## config.mk

```make
export PLATFORM = ihp-sg13g2
export DESIGN_NAME = bin_dot_accum
export DESIGN_NICKNAME = d
export VERILOG_FILES = /design/src/rtl/bin_dot_accum.sv
export SDC_FILE = /design/constraint.sdc
export NUM_CORES = 2
export LEC_CHECK = 0
export ABC_AREA = 0
export CAP_MARGIN = 40
export CORE_ASPECT_RATIO = 1.5
export CORE_MARGIN = 30
export CORE_UTILIZATION = 30
export DETAILED_ROUTE_END_ITERATION = 12
export DONT_BUFFER_PORTS = 1
export PLACE_DENSITY = 0.43
export SLEW_MARGIN = 20
export SYNTH_ARGS = -nofsm -noshare
export SYNTH_HDL_FRONTEND = slang
export SYNTH_SLANG_ARGS = --single-unit
```

## constraint.sdc

```tcl
create_clock -name clk -period 14.5 [get_ports clk]
set_input_delay 1.45 -clock clk [delete_from_list [all_inputs] [get_ports clk]]
set_output_delay 1.45 -clock clk [all_outputs]
set_load 0.005 [all_outputs]
```

## src/rtl/bin_dot_accum.sv

```systemverilog
// Binary-weight (+/-1) dot-product engine: per-lane sign stage, registered adder
// tree and multi-beat accumulator. Define BIN_DOT_SAT_EN for the saturating build.

module bin_dot_lane #(
  parameter int DATA_W = 16,
  parameter int ACC_W  = 32
) (
  input  logic [DATA_W-1:0] x,
  input  logic              w,
  output logic [ACC_W-1:0]  p
);
  logic [ACC_W-1:0] ext;

  // Negate after widening so -2^(DATA_W-1) stays exact.
  assign ext = {{(ACC_W-DATA_W){x[DATA_W-1]}}, x};
  assign p   = w ? ext : -ext;
endmodule

module bin_dot_accum #(
  parameter int LANES  = 16,
  parameter int DATA_W = 16,
  parameter int ACC_W  = 32
) (
  input  logic                         clk,
  input  logic                         rst,
  input  logic                         in_valid,
  output logic                         in_ready,
  input  logic [LANES-1:0][DATA_W-1:0] in_data,
  input  logic [LANES-1:0]             in_weights,
  input  logic                         in_last,
  output logic                         out_valid,
  input  logic                         out_ready,
  output logic [DATA_W-1:0]            out_data,
  output logic                         out_ovf
);
  localparam int L     = $clog2(LANES);
  localparam int NODES = 2*LANES - 1;

  // Tree nodes stored level by level: level k starts at 2*LANES - 2*(LANES>>k).
  logic [LANES-1:0][ACC_W-1:0] prod;
  logic [NODES-1:0][ACC_W-1:0] node_nxt, node_d, node_q;
  logic [L:0]                  vld_pipe_d, vld_pipe_q, last_pipe_d, last_pipe_q;
  logic [ACC_W-1:0]            acc_d, acc_q, sum;
  logic [DATA_W-1:0]           out_data_d, out_data_q, conv_data;
  logic                        out_valid_d, out_valid_q;
  logic                        adv;

  bin_dot_lane #(.DATA_W(DATA_W), .ACC_W(ACC_W)) u_lane [LANES-1:0] (
    .x (in_data),
    .w (in_weights),
    .p (prod)
  );

  for (genvar i = 0; i < LANES; i++) begin : g_s0
    assign node_nxt[i] = prod[i];
  end

  for (genvar k = 1; k <= L; k++) begin : g_lvl
    localparam int OFF  = 2*LANES - 2*(LANES >> k);
    localparam int POFF = 2*LANES - 2*(LANES >> (k-1));
    for (genvar i = 0; i < (LANES >> k); i++) begin : g_add
      assign node_nxt[OFF+i] = node_q[POFF+2*i] + node_q[POFF+2*i+1];
    end
  end

  assign sum = acc_q + node_q[NODES-1];

`ifdef BIN_DOT_SAT_EN
  localparam logic signed [ACC_W-1:0] SAT_MAX = {{(ACC_W-DATA_W+1){1'b0}}, {(DATA_W-1){1'b1}}};
  localparam logic signed [ACC_W-1:0] SAT_MIN = {{(ACC_W-DATA_W+1){1'b1}}, {(DATA_W-1){1'b0}}};
  logic conv_ovf, out_ovf_d, out_ovf_q;

  always_comb begin
    conv_ovf  = 1'b0;
    conv_data = sum[DATA_W-1:0];
    if ($signed(sum) > SAT_MAX) begin
      conv_ovf  = 1'b1;
      conv_data = SAT_MAX[DATA_W-1:0];
    end else if ($signed(sum) < SAT_MIN) begin
      conv_ovf  = 1'b1;
      conv_data = SAT_MIN[DATA_W-1:0];
    end
  end

  always_comb begin
    out_ovf_d = out_ovf_q;
    if (adv && vld_pipe_q[L] && last_pipe_q[L]) out_ovf_d = conv_ovf;
  end

  always_ff @(posedge clk or posedge rst) begin
    if (rst) out_ovf_q <= 1'b0;
    else     out_ovf_q <= out_ovf_d;
  end

  assign out_ovf = out_ovf_q;
`else
  assign conv_data = sum[DATA_W-1:0];
  assign out_ovf   = 1'b0;
`endif

  // One stall point: a held result freezes the whole pipe, accumulator included.
  assign adv = !(out_valid_q && !out_ready);

  always_comb begin
    node_d      = node_q;
    vld_pipe_d  = vld_pipe_q;
    last_pipe_d = last_pipe_q;
    acc_d       = acc_q;
    out_data_d  = out_data_q;
    out_valid_d = out_valid_q && !out_ready;
    if (adv) begin
      node_d      = node_nxt;
      vld_pipe_d  = {vld_pipe_q[L-1:0], in_valid};
      last_pipe_d = {last_pipe_q[L-1:0], in_valid && in_last};
      if (vld_pipe_q[L]) begin
        if (last_pipe_q[L]) begin
          acc_d       = '0;
          out_data_d  = conv_data;
          out_valid_d = 1'b1;
        end else begin
          acc_d = sum;
        end
      end
    end
  end

  always_ff @(posedge clk or posedge rst) begin
    if (rst) begin
      node_q      <= '0;
      vld_pipe_q  <= '0;
      last_pipe_q <= '0;
      acc_q       <= '0;
      out_data_q  <= '0;
      out_valid_q <= 1'b0;
    end else begin
      node_q      <= node_d;
      vld_pipe_q  <= vld_pipe_d;
      last_pipe_q <= last_pipe_d;
      acc_q       <= acc_d;
      out_data_q  <= out_data_d;
      out_valid_q <= out_valid_d;
    end
  end

  assign in_ready  = adv;
  assign out_valid = out_valid_q;
  assign out_data  = out_data_q;
endmodule
```

==> summary.md <==
| Metric | Value |
|---|---|
| CTS Buffer Depth | `3` |
| Drt wl/cell | `30.8 microns` |
| Final wirelength | `133000 microns` |
| Nets | `roughly 4600` |
| Max cap viols | `0` |
| Worst setup EP type | `register` |
| Via Count | `26696` |
| DRC errors left | `0` |
| Num CTS Buffers | `85` |
| GR Overflow Total | `0` |
| Post-Syn Nets | `4900` |
| Slowest cell on crit path | `nor2b_1` |
| Max Freq | `271 MHz` |
| Syn. warnings | `1` |
| CP dominant cell by count | `buf_1` |
| Setup violators final | `0` |
| Critical Path AT | `3.91 ns` |
| Hold path depth | `2` |
| Max stage delay on crit path | `0.35 ns` |
| Yosys top cell area share | `0.404` |
| Initial Util | `0.301` |
| Metal3 Use GR | `0.0886` |
| Violated checks | `max-fanout violations` |
| GRT busiest layer | `Metal2` |
| HP Class | `register to register` |
| FF-to-FF Start | `out_valid$_DFF_PP0_` |
| Crit-path max FO | `8` |
| CTS tree | `done` |
| Part of the Yosys area used for sequential elements | `0.404` |
| Crit path cell chain | `nor2b_1, inv_1, buf_1, buf_1, buf_1, buf_1, buf_1, buf_1, buf_1, buf_1, buf_1, buf_1, nor2_1, a21oi_1` |
| Die Ht | `approximately 630 microns` |
| Resized Gates After CTS | `0` |
| Initial antenna violation count | `0` |
| Worst slew margin | `0.769` |
| Hold Violations, Final | `0` |
| Global routing usage on Metal2 | `0.164` |
| Cells after Synth | `4623` |
| Reg2reg end | `node_q[260]$_DFFE_PP0N_` |
| Row cnt | `151` |
| Worst reg2reg path depth | `14` |
| Reg-to-reg setup timing slack | `11.67 ns` |
| Well Taps | `0` |
| GR Layer Usage Metal4 | `0` |
| Final setup TNS | `0 ns` |
| Largest net degree at the start of global routing | `17` |
| Fin crit share | `0.254` |
| HP Start | `node_q[367]$_DFFE_PP0N_` |
| Post-DP HPWL | `roughly 110000 microns` |
| Worst IR Drop VDD | `0.00646 V` |
| Startpoint Class | `primary input` |
| Core area | `around 220000 sq um` |
| First-pass GRT wire length | `198000 microns` |
| Seq cells post-synth | `539` |
| Worst skew pair latency | `0.36 ns` |
| Outcome | `complete, but fails checks` |
| Setup Skew | `0.00980 ns` |
| Gr usage total | `0.0613` |
| I/O pin cnt | `between 200 and 300` |
| Average vias per placed instance | `6.19` |
| Antenna cells | `0` |
| Port bufs | `0` |
| Pwr dens | `112 nW/um^2` |
| Slew Viols, Final | `0` |
| Post-synth top cells | `nor2_1, buf_1, xnor2_1` |
| Max-fanout violation count | `1` |
| Netlist cell types | `37` |
| DRT antenna net count | `0` |
| Total power | `7.43 mW` |
| Synthesis-to-finish area growth | `1.68%` |
| Crit Path Class | `primary input to register` |
| Die ar. | `279000 sq um` |
| Worst-Margin Slew | `0.580 ns` |
| RSZ-0062 raised after global routing | `false` |
| Data required, critical path | `14.73 ns` |
| Area leader, netlist | `dfrbpq_1` |
| Share of layout cells above drive strength 1 | `0.0299` |
| Post-route minimum period | `3.68 ns` |
| CTS hold repair buffers | `0` |
| Vias in the first global route | `27077` |
| Syn_area_per_cell | `14.1 sq um` |
| Root Driver | `buf_16` |
| Cell with the most instances after synthesis | `nor2_1` |
| 1st-iter DRT viols | `approximately 1200` |
| DRT Pass-1 Iters | `4` |
| Area contributors post-synth | `dfrbpq_1, xnor2_1, nor2_1` |
| Hold Path Sink | `node_q[367]$_DFFE_PP0N_` |
| Die Wd | `441 microns` |
| Synthesized cell area | `between 60000 and 70000 sq um` |
| Worst-path clk slew | `0.03 ns` |
| H-tree Lvls | `4` |
| Post-CTS setup buffer count | `0` |
| Final Wtd Congestion | `between 0.5 and 0.6` |
| Leakage power | `9740 nW` |
| CTS sink cnt | `539` |
| Most used DFF post-synth | `dfrbpq_1` |
layout by cell type (no fill, tap or decap), drive strengths merged, types with 58 or more instances in the layout:
cell | Yosys | final
buf | 672 | 359
nor2 | 616 | 616
and2 | 62 | 62
dfrbpq | 539 | 539
nand2 | 431 | 431
inv | 133 | 133
nor3 | 90 | 90
nor2b | 105 | 105
a21oi | 409 | 409
or2 | 64 | 64
o21ai | 422 | 422
nand3 | 58 | 58
xor2 | 163 | 163
xnor2 | 561 | 561
flip-flops by register name, summed over array words and instances, names as in the netlist:
signal / count
acc_q: 16
last_pipe_q: 5
node_q: 496
out_data: 16
out_valid: 1
vld_pipe_q: 5
how the worst max path moves through the flow:
| stage | startpoint | to | slack [ns] | cells past startpoint |
|---|---|---|---|---|
| detailed placement | out_ready | node_q[259]$_DFFE_PP0N_ | 10.29 | 14 |
| global placement | out_ready | node_q[260]$_DFFE_PP0N_ | 10.35 | 14 |
| finish | out_ready | node_q[260]$_DFFE_PP0N_ | 10.82 | 14 |
| CTS | out_ready | node_q[260]$_DFFE_PP0N_ | 10.78 | 14 |
| global route | out_ready | node_q[260]$_DFFE_PP0N_ | 10.59 | 14 |
| floorplan | rst | acc_q[0]$_DFFE_PP0P_ | 3.79 | 1 |
per-stage QoR:
step | instances | instance area [sq um] | worst slack [ns] | utilization | hold slack [ns]
after floorplan | 4623 | 65400 | 3.79 | - | 0.262
after global placement | 4212 | 62000 | 10.35 | 0.285 | 0.273
after detailed placement | 4212 | 62000 | 10.29 | 0.285 | 0.283
after CTS | 4310 | 66500 | 10.78 | 0.306 | 0.292
after global routing | 4310 | 66500 | 10.59 | 0.306 | 0.312
final | 4310 | 66500 | 10.82 | 0.306 | 0.290
logic make-up (layout without fill, tap and decap cells):
family,count (synthesis),count (layout),synth area share
mux,30,30,0.00833
other cells,1,1,0.000111
compound gates,956,956,0.140
simple gates,1568,1568,0.195
buf+inv,805,492,0.0912
xor+xnor,724,724,0.161
flops,539,539,0.404
worst max-delay path, delay by kind of cell:
family | cells | cell delay [ns]
and+or+nand+nor | 2 | 0.43
AOI/OAI and AO/OA | 1 | 0.04
buffers and inverters | 11 | 1.97
area by class of cell:
class                   count  area, sq um
tie cells                   1         7.26
multi-input cells        3278        33000
fillers                 14477       151000
repair buffers            261         1890
flip-flops and latches    539        26400
inverters                 133          724
clock buffers              98         4450
layer usage:
layer	up-vias	routed length, microns
Metal5	-	0
Metal4	0	1140
Metal2	11979	79500
Metal3	187	52300
Metal1	14530	-
report_power, final:
| part | internal (mW) | switching [mW] |
|---|---|---|
| clock network | 0.980 | 0.497 |
| logic | 1.19 | 1.30 |
| registers | 2.93 | 0.522 |
No activity file was read; power rests on OpenSTA's default activity.
